[src/rtl/timed_phase_pkg.sv]
// Shared types and helpers for the timed phase sequencer.
package timed_phase_pkg;

  typedef enum logic {
    IDLE = 1'b0,
    RUN  = 1'b1
  } state_t;

  // Phase index width: at least one bit even for a single-phase build.
  function automatic int phase_w(input int n);
    return (n <= 1) ? 1 : $clog2(n);
  endfunction

endpackage

[src/rtl/tpf_down_counter.sv]
// Loadable down-counter with zero flag; saturates at zero instead of wrapping.
module tpf_down_counter #(
  parameter int WIDTH = 16
) (
  input  logic             clk,
  input  logic             rst_n,
  input  logic             load,
  input  logic             dec,
  input  logic [WIDTH-1:0] load_val,
  output logic             zero
);

  logic [WIDTH-1:0] cnt;

  always_ff @(posedge clk) begin
    if (!rst_n) begin
      cnt <= '0;
    end else if (load) begin
      cnt <= load_val;
    end else if (dec && (cnt != '0)) begin
      cnt <= cnt - WIDTH'(1);
    end
  end

  assign zero = (cnt == '0);

endmodule

[src/rtl/timed_phase_fsm.sv]
// Timed run sequencer: a run of timer+1 cycles during which nonzero data
// advances a wrapping phase index and is captured onto out.
module timed_phase_fsm
  import timed_phase_pkg::*;
#(
  parameter int               WIDTH    = 16,
  parameter int               NPHASE   = 2,
  parameter logic [WIDTH-1:0] IDLE_OUT = WIDTH'(15)
) (
  input  logic                        clk,
  input  logic                        rst_n,
  input  logic [WIDTH-1:0]            timer,
  input  logic [WIDTH-1:0]            data,
  input  logic                        abort,
  output logic [WIDTH-1:0]            out,
  output logic [phase_w(NPHASE)-1:0]  phase,
  output logic                        busy,
  output logic                        expired
);

  localparam int PW = phase_w(NPHASE);

  state_t           state_q, state_d;
  logic             cnt_zero;
  logic             cnt_load;
  logic             cnt_dec;
  logic [WIDTH-1:0] cnt_load_val;
  logic [WIDTH-1:0] out_d;
  logic [PW-1:0]    phase_d;
  logic             expired_d;

  tpf_down_counter #(
    .WIDTH (WIDTH)
  ) u_cnt (
    .clk      (clk),
    .rst_n    (rst_n),
    .load     (cnt_load),
    .dec      (cnt_dec),
    .load_val (cnt_load_val),
    .zero     (cnt_zero)
  );

  always_ff @(posedge clk) begin
    if (!rst_n) begin
      state_q <= IDLE;
    end else begin
      state_q <= state_d;
    end
  end

  always_comb begin
    state_d = state_q;
    case (state_q)
      IDLE:    if (timer != '0) state_d = RUN;
      RUN:     if (abort || cnt_zero) state_d = IDLE;
      default: state_d = IDLE;
    endcase
  end

  // Abort outranks timeout, which outranks counting; the timeout cycle
  // never captures data.
  always_comb begin
    out_d        = out;
    phase_d      = phase;
    expired_d    = 1'b0;
    cnt_load     = 1'b0;
    cnt_load_val = '0;
    cnt_dec      = 1'b0;
    case (state_q)
      IDLE: begin
        cnt_load     = 1'b1;
        cnt_load_val = timer;
        phase_d      = '0;
        out_d        = IDLE_OUT;
      end
      RUN: begin
        if (abort) begin
          cnt_load = 1'b1;
          phase_d  = '0;
          out_d    = IDLE_OUT;
        end else if (cnt_zero) begin
          phase_d   = '0;
          out_d     = IDLE_OUT;
          expired_d = 1'b1;
        end else begin
          cnt_dec = 1'b1;
          if (data != '0) begin
            phase_d = (phase == PW'(NPHASE - 1)) ? '0 : phase + PW'(1);
            out_d   = data;
          end
        end
      end
      default: begin
        phase_d = '0;
        out_d   = IDLE_OUT;
      end
    endcase
  end

  always_ff @(posedge clk) begin
    if (!rst_n) begin
      out     <= IDLE_OUT;
      phase   <= '0;
      expired <= 1'b0;
    end else begin
      out     <= out_d;
      phase   <= phase_d;
      expired <= expired_d;
    end
  end

  assign busy = (state_q == RUN);

endmodule

[config.mk]
export PLATFORM = asap7
export DESIGN_NAME = timed_phase_fsm
export DESIGN_NICKNAME = d
export VERILOG_FILES = /design/src/rtl/timed_phase_pkg.sv /design/src/rtl/tpf_down_counter.sv /design/src/rtl/timed_phase_fsm.sv
export SDC_FILE = /design/constraint.sdc
export NUM_CORES = 1
export LEC_CHECK = 0
export ABC_AREA = 1
export BUFFER_PORTS_ARGS = -buffer_cell BUFx2_ASAP7_75t_R
export CORE_ASPECT_RATIO = 0.5
export CORE_UTILIZATION = 45
export CORNER = TC
export CTS_CLUSTER_DIAMETER = 5
export DETAILED_ROUTE_END_ITERATION = 7
export GPL_TIMING_DRIVEN = 0
export PLACE_DENSITY = 0.7
export SLEW_MARGIN = 10
export SYNTH_ARGS = -nofsm -noshare
export SYNTH_HDL_FRONTEND = slang
export SYNTH_SLANG_ARGS = --single-unit
[constraint.sdc]
# times in ps, capacitances in fF
create_clock -name clk -period 360 [get_ports clk]
set_input_delay 0 -clock clk [delete_from_list [all_inputs] [get_ports clk]]
set_output_delay 0 -clock clk [all_outputs]
set_load 0.5 [all_outputs]
-- Word level (Yosys, flattened, before mapping)
Index checks and enable logic that the tools add are counted.
- muxes and demuxes: 21
- eq/ne operators: 1
- add/sub/neg operators: 2
- bitwise operators: 2
- reductions and logical operators: 8
- operators by type and width (cell ; count):
    $mux W16 ; 6
    $reduce_bool A16 Y1 ; 3
    $pmux W16 S2 ; 1
    $logic_not A16 Y1 ; 1
    $sub A16 B1 Y16 const B ; 1
    $mux W1 ; 11
    $pmux W1 S2 ; 3
    $ne A4 B2 Y1 const B ; 1
    $reduce_or A3 Y1 ; 1
    $not A1 Y1 ; 2
    $reduce_bool A2 Y1 ; 1
    $add A1 B1 Y1 const B ; 1
    $logic_and A1 B1 Y1 ; 1
    $logic_or A1 B1 Y1 ; 1
- input bits: 35
- flip-flop bits (word level): 35

-- Logic depth before layout (Yosys ltp)
Gate-level depths: netlist of run 1.
- depth after elaboration: 7
- gate-level depth with buffers: 8

-- Cells and area by module
From an unflattened synthesis of run 1, not the netlist that was laid out.
- cells, all modules: 339
- area total of the unflattened synthesis: 39.483 µm²
- modules (own cells, without submodules) (module ; seq. area each (µm²) ; cells each ; instances ; area each (µm²)):
    tpf_down_counter ; 4.666 ; 185 ; 1 ; 21.301
    timed_phase_fsm ; 5.540 ; 154 ; 1 ; 18.181

-- Worst setup path after synthesis of run 1
No wires, ideal clock.
- kind: flip-flop to flip-flop
- start: register u_cnt.cnt[0]
- end: register out[10]
- path slack: 78.1 ps
- period minus slack after synthesis: 281.9 ps
- data arrival time: 261.6 ps
- stages on the path, launching flop included: 9
- cell sequence: DFFHQNx1 -> NAND2x2 -> NOR2x2 -> NAND2x2 -> NOR2x2 -> AOI21x1 -> NAND2x2 -> BUFx12f -> NOR2x2
- cells in the longest elaborated chain, start to end: 4
- elaborated cells on any way between the ends: 5
- those cells by class: eq/ne (1); mux (3); reduce/logical (1)
- ends and longest elaborated chain (element ; RTL line ; RTL):
    start, declared ; tpf_down_counter.sv:13 ; logic [WIDTH-1:0] cnt;
    start signal, assigned ; tpf_down_counter.sv:19 ; cnt <= load_val;
    start signal, assigned ; tpf_down_counter.sv:21 ; cnt <= cnt - WIDTH'(1);
    $logic_not A16 Y1 * ; tpf_down_counter.sv:25 ; assign zero = (cnt == '0);
    $mux W16 ; timed_phase_fsm.sv:81 ; end else if (cnt_zero) begin
    $mux W16 ; timed_phase_fsm.sv:77 ; if (abort) begin
    $pmux W16 S2 ; timed_phase_fsm.sv:69 ; case (state_q)
    end signal, assigned ; timed_phase_fsm.sv:106 ; out <= out_d;
    end, declared ; timed_phase_fsm.sv:15 ; output logic [WIDTH-1:0] out,
Mark *: on every way between the ends. The rest lies on a longest branch, timed or not.
A chain may end at the register's enable or synchronous reset.

-- Final worst setup path of run 1
- start: register u_cnt.cnt[0]
- end: register out[6]
The elaborated chain is that of the path after synthesis.

==> flow_results.org, run 1 <==
** STA
- Setup Total Neg Slack :: 0 ps
- Final Critical Period :: 305 ps
- The count of final max-slew check failures was 0.
- Highest clock rate :: 3280 MHz
- The number of failing hold endpoints at the final stage is 0.
- Setup violations remaining at the end of the flow were counted as 0.
- On the final layout, the worst clock skew is 3.43 ps.
- Final hold analysis gives a worst-case slack of 4.15 ps.
- Final period util :: 84.6%
- Measured slew at the worst slew-check pin :: between 90 and 100 ps
- Setup repair after global routing left no endpoint under its margin.
- Worst max-slew margin expressed relative to the limit :: 70.4%

** Yosys
- In the post-synthesis netlist, the biggest area contributors are DFFHQNx1_ASAP7_75t_R (35%), NAND2x1_ASAP7_75t_R (11%), NOR2x1_ASAP7_75t_R (11%), AOI21x1_ASAP7_75t_R (9.1%), NOR2x2_ASAP7_75t_R (5.5%).
- Mean post-synth cell area :: 0.125 sq um
- In the synthesized netlist the dominant register cell turns out to be DFFHQNx1_ASAP7_75t_R.
- In this run the cell area of the synthesized design comes to 29.4 sq um.
- Post-synth top area share :: between 30% and 40%
- Count of distinct cell types in the synthesized netlist :: 24
- Biggest area consumer among synthesized cells :: DFFHQNx1_ASAP7_75t_R
- Synthesis produced a netlist whose cell count is 235.
- Part of the Yosys area used for sequential elements :: 34.7%
- Synth Register Bits :: 35
- Synthesis produced a netlist with a net count of 270.
- Async SR Flop Fraction :: 0%
- Number of warning messages in the yosys log :: 1

** Clock tree
- Setup Buffers After CTS :: 0
- Insertion delay to the later sink of the worst-skew pair :: 57 ps
- Post-cts gate resize count :: 0
- Clock transition at the register clock pins on the worst setup and hold paths after CTS :: 25 ps
- The H-tree was split into 2 levels.
- Cts bufs inserted :: 5
- In this run the deepest clock path goes through 2 buffers.
- TritonCTS built the clock tree.
- Buffers inserted to repair hold after CTS numbered 100.
- Sink count of the clock tree :: 35
- Cell at the root of the clock tree :: BUFx4_ASAP7_75t_R

** Global routing
- Global routing's busiest layer :: M3
- For this run, global-route usage on M4 was measured as 3.39%.
- Entering global routing, the biggest net connects 13 pins.
- For this run, global-route usage on M2 was measured as 15.5%.
- Global-route usage over all layers :: 8.08%
- Total gr overflow :: 0
- The number of global-route vias before repair came to ~2600.
- Global-route wire length before repair :: 1070 um
- Global routing used between 15 and 20% of the available M3 tracks.

** Die
- The floorplan has 20 rows.
- Initial core utilization :: about 48%
- Die Ht :: 7.72 um
- Floorplan die width :: 13.4 um
- The floorplan step defined a die boundary enclosing 104 sq um.
- Count of boundary I/O pins :: 54
- Floorplan Core Area :: 61.5 sq um

** Route
- WL/cell :: 1.42 um
- Using the TritonRoute via totals, the vias-per-cell ratio works out to ~5.6.
- Across all layers, the routed design uses 2463 vias.
- DRC violation count after routing :: 0
- Antenna Nets Post-Route :: 0
- The final layout contains routed wiring with a total length of 617 um.
- Number of detailed-route iterations in the first pass :: 2
- In this run, the number of DRC markers left after iteration 0 of detailed routing was 24.

** Critical path
- Source of the worst register-to-register timing path :: u_cnt.cnt[0]$_SDFFE_PN0P_
- Largest fanout on the critical path :: 10
- The largest single stage delay on the critical path is 68 ps.
- Critical path, cell by cell :: NAND2x2 -> NOR2x2 -> NAND2x2 -> NOR2x2 -> AOI21x1 -> NAND2x2 -> BUFx12f -> NOR2x2
- The critical path crosses 8 cells after its start point.
- Startpoint-to-endpoint class of the critical path :: reg2reg
- The worst setup path is captured at a register.
- Crit path buf inv count :: 1
- WP data required :: 406 ps
- The critical path starts at u_cnt.cnt[0]$_SDFFE_PN0P_.
- STA classifies the critical path startpoint as a register.
- The worst register-to-register path has a depth of 8.
- Among cell families on the critical path, the largest total delay comes from simple AND/OR/NAND/NOR gates.
- Data arrival, critical path :: 351 ps
- Slowest cell on crit path :: DFFHQNx1_ASAP7_75t_R

** Finish
- Most frequent standard cell in the layout excluding fill and tap cells :: BUFx2_ASAP7_75t_R
- Number of nets in the layout :: 430
- Area growth from synthesis to layout :: 45.9%
- Leading cell types in the layout, fill and taps excluded :: BUFx2_ASAP7_75t_R (157), NAND2x1_ASAP7_75t_R (36), NOR2x1_ASAP7_75t_R (36)
- The repair_antennas step left the layout with diodes totalling 0.
- Filler cell count :: 330
- Core utilization of the finished layout :: 69.7%
- Of the cells placed in the final design, the portion with a size suffix greater than 1 is 51.0%.
- Non-Filler Cell Area, Final :: 42.9 sq um
- Filler-free cell count of the finished design :: 436

** Placed design
- The HPWL after detailed placement is 414 um.
- # port buffers :: 53
- The number of placed instances, taps included, is 328.
- Global placement routability congestion :: 0.515
- Post-place instance area :: 34.4 sq um

** Worst hold path
- The path class of the tightest hold or removal check is in2reg.
- Hold Crit Start :: rst_n
- Number of cells on the worst hold path :: 5

** Power
- Summed over all cells, the static leakage comes to 0.0363 uW.
- Power density normalized to cell area :: 7870 mW/mm^2
- IR analysis of the VDD net gives a maximum drop of 0.00326 V.

** Outcome
- Run status :: complete, no violations

** Job
- Max-cap violations :: 0
tightest hold or removal path, cell delays in order:
cell                 delay, ps
BUFx2_ASAP7_75t_R           15
BUFx2_ASAP7_75t_R           22
OAI21x1_ASAP7_75t_R         12
NOR2x1_ASAP7_75t_R          11
BUFx2_ASAP7_75t_R           17
path summary, 6_finish.rpt:
kind / slack (ps) / end
max: 55 / out[6]$_SDFFE_PN0P_
min: 4 / u_cnt.cnt[6]$_SDFFE_PN0P_
max reg2reg: 55 / out[6]$_SDFFE_PN0P_
min reg2reg: 74 / out[3]$_SDFFE_PN1P_
registers in the layout, indices dropped and copies added (netlist names):
signal	count
out	16
u_cnt.cnt	16
busy	1
expired	1
phase	1
synth_stat cells (5+ instances only):
master                 n
AOI21x1_ASAP7_75t_R   23
DFFHQNx1_ASAP7_75t_R  35
NAND2x1_ASAP7_75t_R   36
AND2x2_ASAP7_75t_R     7
XOR2x2_ASAP7_75t_R     5
INVx1_ASAP7_75t_R     33
NOR2x2_ASAP7_75t_R    11
NAND3x1_ASAP7_75t_R    5
AO21x1_ASAP7_75t_R     8
NOR2x1_ASAP7_75t_R    36
where the power goes:
group	internal, uW	switching, uW
logic	50.2	51.4
clock network	59.5	45.5
registers	124	7.00
cells by family (layout without fill, tap and decap cells):
logic type	Yosys count	after routing	synth area share (%)
AND/OR/NAND/NOR	108	108	36.6
AO/OA/AOI/OAI	42	42	16.2
buffers and inverters	41	202	7.64
XOR/XNOR	9	9	4.91
flip-flops	35	35	34.7
layer usage:
metal | vias to the layer above | routed length, um
M5 | 0 | 37
M6 | 0 | 0
M2 | 1287 | 233
M7 | - | 0
M4 | 38 | 45
M3 | 90 | 300
M1 | 1048 | -
stage by stage:
stage,total power (uW),worst slack [ps]
6_report,338,55.3
5_1_grt,348,49.0
4_1_cts,339,58.2
3_5_place_dp,217,56.0
3_3_place_gp,217,58.3
2_1_floorplan,200,78.1
final cells by class:
cell class,count,area [sq um],area share (%)
multi-input cells,159,16.9,39.5
repair buffers,153,11.2,26.0
flip-flops and latches,35,10.2,23.8
inverters,35,1.60,3.74
well taps,40,1.17,2.72
clock buffers,7,1.06,2.48
plain buffers,6,0.642,1.50
clock inverters,1,0.102,0.238
(Power assumes the default switching activity.)
==> run 2: changes to the inputs <==
Settings changed: ABC_AREA 1 to 0, PLACE_DENSITY 0.7 to 0.73.
Clock period 360 ps to 270 ps, I/O delays scaled along.
==> flow_results.org, run 2 <==
** Global routing
- Global-route usage over all layers :: 8.12% (was 8.08%)
- The wire length of the first global-routing pass is 963 um (was 1070 um).
- The total congestion overflow after global routing came to 0 (unchanged).
- Vias in the first global route :: 2233 (was 2578)
- Pin count of the biggest net entering global routing :: 12 (was 13)

** Die
- The die boundary height was 7.38 um (was 7.72 um).
- The area of the core was 54.9 sq um (was 61.5 sq um).
- The number of rows created at floorplan was 19 (was 20).
- The width of the die came to 12.8 um (was 13.4 um).
- Initial core utilization :: 47.6% (was 47.8%)
- The count of boundary I/O pins was 54 (unchanged).
- The area of the die came to 94.3 sq um (was 104 sq um).

** Route
- DRC violation count after routing :: 0 (unchanged)
- The routed wire length per instance was 1.69 um (was 1.42 um).
- The iteration-0 DRC count of the detailed router is 56 (was 24).
- The number of vias per cell is 6.52 (was 5.65).
- Number of detailed-route iterations in the first pass :: 2 (unchanged)
- The number of antenna-violating nets in the routed design was 0 (unchanged).
- The wire length reported by the detailed router was 600 um (was 617 um).
- Via Count :: 2315 (was 2463)

** Yosys
- Cell count after synthesis :: 195 (was 235)
- The number of distinct library cell variants in the gate-level netlist after synthesis was 27 (was 24).
- Number of warning messages in the yosys log :: 1 (unchanged)
- Post-synth design cell area :: 26.1 sq um (was 29.4 sq um)
- The sequential cell area fraction in the yosys report was 39.1% (was 34.7%).
- Cell with the most instances after synthesis :: DFFHQNx1_ASAP7_75t_R
- The share of async-settable or async-resettable flops after synthesis is 0% (unchanged).
- Synth Register Bits :: 35 (unchanged)
- Leading post-synthesis cells by cell area: DFFHQNx1_ASAP7_75t_R (39%), AND3x1_ASAP7_75t_R (7.7%), OA21x2_ASAP7_75t_R (7.4%), AND2x2_ASAP7_75t_R (5.4%), INVx1_ASAP7_75t_R (3.5%) (was DFFHQNx1_ASAP7_75t_R (35%), NAND2x1_ASAP7_75t_R (11%), NOR2x1_ASAP7_75t_R (11%), AOI21x1_ASAP7_75t_R (9.1%), NOR2x2_ASAP7_75t_R (5.5%)).
- The library cell with the largest summed area after synthesis is DFFHQNx1_ASAP7_75t_R (unchanged).
- Commonest cells in the synthesized netlist :: DFFHQNx1_ASAP7_75t_R (35), AND3x1_ASAP7_75t_R (23), INVx1_ASAP7_75t_R (21) (was NAND2x1_ASAP7_75t_R (36), NOR2x1_ASAP7_75t_R (36), DFFHQNx1_ASAP7_75t_R (35))
- Synthesized Nets :: 230 (was 270)
- The fraction of synthesized cell area taken by the top area cell type was 39.1% (was 34.7%).
- Mean post-synth cell area :: 0.134 sq um (was 0.125 sq um)
- The most used flip-flop cell after synthesis was DFFHQNx1_ASAP7_75t_R (unchanged).

** Finish
- Area growth from synthesis to layout :: 40.8% (was 45.9%)
- Filler cell count :: 285 (was 330)
- The summed area of non-filler cells in the final layout came to 36.7 sq um (was 42.9 sq um).
- Fraction of layout instances using a drive strength above 1 :: 57.7% (was 51.0%)
- Register Area :: 10.2 sq um (unchanged)
- Most frequent standard cell in the layout excluding fill and tap cells :: BUFx2_ASAP7_75t_R (unchanged)
- Leading cell types in the layout, fill and taps excluded :: BUFx2_ASAP7_75t_R (121), DFFHQNx1_ASAP7_75t_R (35), AND3x1_ASAP7_75t_R (23) (was BUFx2_ASAP7_75t_R (157), NAND2x1_ASAP7_75t_R (36), NOR2x1_ASAP7_75t_R (36))
- Area occupied by multi-input gates :: 14.1 sq um (was 16.9 sq um)
- The diode insertion count for antenna repair was 0 (unchanged).
- The net total in the final layout was 351 (was 430).
- The final standard cell count with taps included and fillers excluded was 355 (was 436).
- Largest regs :: out x16, u_cnt.cnt x16 (unchanged)

** Clock tree
- The total clock sinks is 35 (unchanged).
- Insertion delay to the later sink of the worst-skew pair :: 56 ps (was 57 ps)
- The number of H-tree branching levels was 2 (unchanged).
- The clock slew at the register clock pins of the worst setup and hold paths was 23 ps (was 25 ps).
- The total CTS buffers came to 5 (unchanged).
- Number of buffers on the longest clock path :: 2 (unchanged)
- The buffer type at the clock tree root was BUFx4_ASAP7_75t_R (unchanged).
- The clock tree from TritonCTS is built (unchanged).
- Setup Buffers After CTS :: 0 (unchanged)

** Placed design
- Global placement routability congestion :: 0.496 (was 0.515)
- Placed cells :: 286 (was 328)
- HPWL reported at the end of detailed placement :: 405 um (was 414 um)
- Worst slack, placed :: 13.4 ps (was 56.0 ps)
- The total of buffers placed on input and output ports is 53 (unchanged).
- The cell area reported after detailed placement was 31.1 sq um (was 34.4 sq um).

** Power
- Overall power after layout :: 421 uW (was 338 uW)
- The peak supply drop came to 0.00495 V (was 0.00326 V).
- Leakage power of the design :: 0.0323 uW (was 0.0363 uW)
- Power density normalized to cell area :: 11500 mW/mm^2 (was 7870 mW/mm^2)

** STA
- The number of failing hold endpoints at the final stage is 0 (unchanged).
- The final worst clock skew came to 3.52 ps (was 3.43 ps).
- Measured slew at the worst slew-check pin :: 63.4 ps (was 94.8 ps)
- Setup-failing EPs final :: 0 (unchanged)
- Final period util :: 96.7% (was 84.6%)
- Final Critical Period :: 261 ps (was 305 ps)
- The highest clock rate was 3830 MHz (was 3280 MHz).
- The worst-case setup margin in the final layout is 8.79 ps (was 55.3 ps).
- Setup repair after global routing missed its margin :: false (unchanged)
- Worst max-slew margin expressed relative to the limit :: 80.2% (was 70.4%)
- The count of final max-slew check failures is 0 (unchanged).
- Setup Total Neg Slack :: 0 ps (unchanged)

** Worst hold path
- The kind of path behind the tightest hold check is in2reg (unchanged).

** Outcome
- Run status: complete, no violations (unchanged).

** Critical path
- Data arrival, critical path :: 313 ps (was 351 ps)
- WP data required :: 322 ps (was 406 ps)
- Crit path buf inv count :: 1 (unchanged)
- The critical path capture point type is a register (unchanged).
- Counting stages on the worst path, the most repeated cell is AND4x2_ASAP7_75t_R.
- Critical path, cell by cell :: AND4x2 -> AND4x2 -> AOI21x1 -> BUFx6f -> AND2x2 (was NAND2x2 -> NOR2x2 -> NAND2x2 -> NOR2x2 -> AOI21x1 -> NAND2x2 -> BUFx12f -> NOR2x2)
- The kind of cell with the highest combined delay on the critical path is simple AND/OR/NAND/NOR gates (unchanged).
- The peak per-stage delay on the critical path came to 75 ps (was 68 ps).
- The top fanout value on the critical path came to 10 (unchanged).
- The cell with the largest stage delay on the worst path is DFFHQNx1_ASAP7_75t_R (unchanged).
- Startpoint type of the worst setup path :: register (unchanged)
- Startpoint-to-endpoint class of the critical path :: reg2reg (unchanged)

** Job
- Max-cap violations :: 0 (unchanged)
-- run 2: cell types whose count changed after synthesis, moves of 9 or more --
cell / before / now
AND2x2_ASAP7_75t_R: 7 / 16
AND3x1_ASAP7_75t_R: 4 / 23
AOI21x1_ASAP7_75t_R: 23 / 6
INVx1_ASAP7_75t_R: 33 / 21
NAND2x1_ASAP7_75t_R: 36 / 3
NOR2x1_ASAP7_75t_R: 36 / 5
NOR2x2_ASAP7_75t_R: 11 / 0
OA21x2_ASAP7_75t_R: 2 / 19
-- run 2: path summary, 6_finish.rpt --
check,start,endpoint,slack (ps),cells past startpoint
max,u_cnt.cnt[0]$_SDFFE_PN0P_,u_cnt.cnt[7]$_SDFFE_PN0P_,9,5
min,data[15],out[15]$_SDFFE_PN0P_,2,4
max reg2reg,u_cnt.cnt[0]$_SDFFE_PN0P_,u_cnt.cnt[7]$_SDFFE_PN0P_,9,5
min reg2reg,u_cnt.cnt[15]$_SDFFE_PN0P_,u_cnt.cnt[15]$_SDFFE_PN0P_,78,2
-- run 2: cells by family (layout without fill, tap and decap cells) --
logic type,count (synthesis),in the layout,share of synthesized area (%)
simple gates,80,80,29.8
buf+inv,30,152,6.88
flops,35,35,39.1
compound gates,46,46,21.7
xor+xnor,4,4,2.46
-- run 2: final cells by class --
cell class | count | area share [%]
sequential | 35 | 27.8
timing repair buffer | 114 | 22.6
buffer | 9 | 2.38
inverter | 21 | 2.50
tap | 38 | 3.02
multi-input combinational | 130 | 38.3
clock buffer | 8 | 3.33
-- run 2: per-stage QoR --
step | utilization (%) | hold WS [ps]
2_1_floorplan | - | 1.85
3_3_place_gp | 56.6 | 26.0
3_5_place_dp | 56.6 | 26.6
4_1_cts | 66.7 | 0.424
5_1_grt | 67.0 | 0.00775
6_report | 67.0 | 1.55
-- run 2: worst min-delay path: cells and delay by family --
| family | cells | cell delay [ps] |
|---|---|---|
| buffers and inverters | 3 | 51 |
| AOI/OAI and AO/OA | 1 | 22 |
-- run 2: power breakdown --
part	switching [uW]	total (uW)	leakage (uW)	internal, uW
Sequential	9.62	175	0.00779	165
Clock	54.9	144	0.00169	89.3
Combinational	43.5	102	0.0228	58.3
-- run 2: per-layer routing --
layer,track usage [%],up-vias,wire length (um)
M2,17.4,1194,236
M5,3.49,0,33
M1,-,941,-
M4,2.56,32,56
M6,0,0,0
M3,16.2,148,273
M7,0,-,0
-- run 2: timing repair --
action,in CTS,in global routing
endpoints found under the setup margin,0,0
gates resized for setup,0,0
hold buffers,59,2
endpoints found under the hold margin,33,2
==> run 3: changes to the inputs <==
Settings changed: PLACE_DENSITY 0.73 to not set, PLACE_DENSITY_LB_ADDON set to 0.3.
Clock period 270 ps to 340 ps, I/O delays scaled along.
==> flow_results.org, run 3 (synthesis results as in run 2) <==
** STA
- The remaining max-slew budget at the tightest pin came to 80.7% (was 80.2%).
- Setup Total Neg Slack :: 0 ps (unchanged)
- Measured slew at the worst slew-check pin :: 61.8 ps (was 63.4 ps)
- Number of pins exceeding their max-slew limit in the final report :: 0 (unchanged)
- The highest clock rate is 3880 MHz (was 3830 MHz).
- Setup-failing EPs final :: 0 (unchanged)
- Setup repair after global routing missed its margin: false (unchanged).
- Final period util :: 75.9% (was 96.7%)
- Worst clock skew :: 2.89 ps (was 3.52 ps)
- The final period demand of the worst path is 258 ps (was 261 ps).
- Total count of hold-check failures in the final report :: 0 (unchanged)

** Finish
- Non-Filler Cell Area, Final :: 36.2 sq um (was 36.7 sq um)
- Filler-free cell count of the finished design :: 353 (was 355)
- The ratio of cells with drive above 1 in the final layout came to 57.5% (was 57.7%).
- The net total in the final layout came to 349 (was 351).
- Area occupied by multi-input gates :: 14.1 sq um (unchanged)
- Most frequent standard cell in the layout excluding fill and tap cells :: BUFx2_ASAP7_75t_R (unchanged)
- The sequential standard cell area was 10.2 sq um (unchanged).
- Leading cell types in the layout, fill and taps excluded: BUFx2_ASAP7_75t_R (120), DFFHQNx1_ASAP7_75t_R (35), AND3x1_ASAP7_75t_R (23) (was BUFx2_ASAP7_75t_R (121), DFFHQNx1_ASAP7_75t_R (35), AND3x1_ASAP7_75t_R (23)).
- The area overhead of the layout relative to synthesis came to 38.8% (was 40.8%).
- The diode insertion count for antenna repair is 0 (unchanged).
- Filler cell count :: 293 (was 285)
- Largest regs :: out x16, u_cnt.cnt x16 (unchanged)

** Power
- The internal power component was 222 uW (was 313 uW).
- Overall power after layout :: 304 uW (was 421 uW)
- Proportion of total power due to net switching :: 27.0% (was 25.7%)
- The peak supply drop is 0.00370 V (was 0.00495 V).
- Power share of the sequential group :: 45.8% (was 41.6%)
- Fraction of power consumed by combinational cells :: 26.4% (was 24.2%)
- Share of power burned in the clock network :: 27.8% (was 34.3%)
- The static leakage is 0.0315 uW (was 0.0323 uW).
- The net switching component of the power was 82.0 uW (was 108 uW).
- Power density normalized to cell area :: 8390 mW/mm^2 (was 11500 mW/mm^2)

** Critical path
- The kind of cell with the highest combined delay on the critical path is simple AND/OR/NAND/NOR gates (unchanged).
- The startpoint of the worst setup timing path is u_cnt.cnt[0]$_SDFFE_PN0P_ (unchanged).
- Source of the worst register-to-register timing path :: u_cnt.cnt[0]$_SDFFE_PN0P_ (unchanged)
- The critical path startpoint category is a register (unchanged).
- The slack of the worst reg-to-reg path is 82 ps (was 9 ps).
- The peak per-stage delay on the critical path is 74 ps (was 75 ps).
- The capture point of the critical path is u_cnt.cnt[5]$_SDFFE_PN0P_ (was u_cnt.cnt[7]$_SDFFE_PN0P_).
- Stages on worst setup path :: 5 (unchanged)
- The cell depth of the worst flop-to-flop path was 5 (unchanged).
- The dominant cell type by count on the critical path is AND4x2_ASAP7_75t_R (unchanged).
- The required time at the worst-slack endpoint came to 392 ps (was 322 ps).
- Startpoint-to-endpoint class of the critical path :: reg2reg (unchanged)
- The endpoint of the worst register-to-register path is u_cnt.cnt[5]$_SDFFE_PN0P_ (was u_cnt.cnt[7]$_SDFFE_PN0P_).
- Slowest cell on crit path :: DFFHQNx1_ASAP7_75t_R (unchanged)
- Largest fanout on the critical path :: 10 (unchanged)
- The data arrival time of the worst path was 310 ps (was 313 ps).
- Critical path, cell by cell :: AND4x2 -> AND4x2 -> AOI21x1 -> BUFx6f -> AND2x2 (unchanged)
- Crit path buf inv count :: 1 (unchanged)
- The critical path capture point type is a register (unchanged).

** Route
- Number of vias per cell after detailed routing :: 6.32 (was 6.52)
- The remaining design rule violation count is 0 (unchanged).
- Number of detailed-route iterations in the first pass :: 2 (unchanged)
- Number of DRC markers after the initial detailed-route iteration :: 17 (was 56)
- The wire length reported by the detailed router came to 577 um (was 600 um).
- Via Count :: 2231 (was 2315)
- The number of antenna-violating nets in the routed design is 0 (unchanged).
- WL/cell :: 1.63 um (was 1.69 um)

** Die
- Row Count :: 19 (unchanged)
- Die Ht :: 7.38 um (unchanged)
- The area of the die was 94.3 sq um (unchanged).
- The starting density of the core came to 47.6% (unchanged).
- The area of the core is 54.9 sq um (unchanged).
- The count of boundary I/O pins was 54 (unchanged).
- The width of the die is 12.8 um (unchanged).

** Global routing
- Vias in the first global route :: 2281 (was 2233)
- GRT M2 Usage :: 15.3% (was 17.4%)
- The M4 track utilization from global routing was 2.73% (was 2.56%).
- Global-route usage over all layers :: 8.03% (was 8.12%)
- Total gr overflow :: 0 (unchanged)
- Global routing's busiest layer :: M3 (was M2)
- The wire length of the first global-routing pass came to 951 um (was 963 um).
- The M3 capacity usage during global routing came to 17.5% (was 16.2%).
- Pin count of the biggest net entering global routing :: 11 (was 12)

** Outcome
- Run status :: complete, no violations (unchanged)

** Clock tree
- Clock transition at the register clock pins on the worst setup and hold paths after CTS :: 22 ps (was 23 ps)
- The total clock sinks is 35 (unchanged).
- The number of H-tree branching levels came to 2 (unchanged).
- Number of buffers on the longest clock path :: 2 (unchanged)
- The buffer type at the clock tree root is BUFx4_ASAP7_75t_R (unchanged).
- Quantity of hold-fixing buffers added after cts :: 59 (unchanged)
- Post-cts gate resize count :: 0 (unchanged)
- The total CTS buffers was 5 (unchanged).
- TritonCTS clock tree :: built (unchanged)
- The count of buffers added by post-CTS timing repair for setup was 0 (unchanged).
- The clock insertion delay at the later pin of the skew report was 55 ps (was 56 ps).

** Placed design
- HPWL reported at the end of detailed placement :: 399 um (was 405 um)
- Global placement routability congestion :: 0.486 (was 0.496)
- The placed cell count is 286 (unchanged).
- The total of buffers placed on input and output ports is 53 (unchanged).
- Post-place instance area :: 31.1 sq um (unchanged)

** Worst hold path
- The kind of path behind the tightest hold check is in2reg (unchanged).

** Job
- Max-cap violations :: 0 (unchanged)
[run 3: cell types whose count changed in the layout (fill, tap and decap cells not counted), sizes merged]
cell  change
BUF       -2
[run 3: metal layers]
layer  wire length [um]  vias up  part of all wire, %
M2                  229     1160                   40
M1                    -      937                    -
M7                    0        -                    0
M6                    0        0                    0
M5                   34        0                  5.9
M3                  275       98                   48
M4                   37       36                  6.4
[run 3: tightest hold or removal path: cells and delay by family]
| kind | cells | cell delay (ps) |
|---|---|---|
| buffers and inverters | 3 | 50 |
| AOI/OAI and AO/OA | 1 | 22 |
[run 3: power by group through the flow]
stage / clock [uW] / sequential (uW) / combinational, uW
2_1_floorplan: 0 / 143 / 53.0
3_3_place_gp: 0 / 144 / 68.2
3_5_place_dp: 0 / 144 / 68.7
4_1_cts: 85.2 / 139 / 80.1
5_1_grt: 89.2 / 140 / 83.8
6_report: 84.7 / 139 / 80.3
[run 3: worst min path at each step]
stage	startpoint	to	slack (ps)	cells after the start
2_1_floorplan	rst_n	expired$_SDFF_PP0_	2	1
3_3_place_gp	rst_n	expired$_SDFF_PP0_	25	2
3_5_place_dp	rst_n	expired$_SDFF_PP0_	27	2
4_1_cts	data[12]	out[12]$_SDFFE_PN0P_	1	4
5_1_grt	timer[12]	u_cnt.cnt[12]$_SDFFE_PN0P_	0.009	4
6_report	data[7]	out[7]$_SDFFE_PN0P_	1	4
[run 3: area by class of cell]
type | instances | area share [%]
multi-input combinational | 130 | 38.9
timing repair buffer | 112 | 22.5
inverter | 21 | 2.54
clock buffer | 8 | 2.38
buffer | 9 | 2.42
tap | 38 | 3.06
sequential | 35 | 28.2
[run 3: per-stage QoR]
step	util, %	hold WS, ps	setup WS (ps)
after floorplan	-	1.85	93.4
after global placement	56.6	25.4	83.2
after detailed placement	56.6	26.7	83.3
after CTS	66.0	1.16	83.0
after global routing	66.0	0.00912	76.5
final	66.0	1.33	82.1
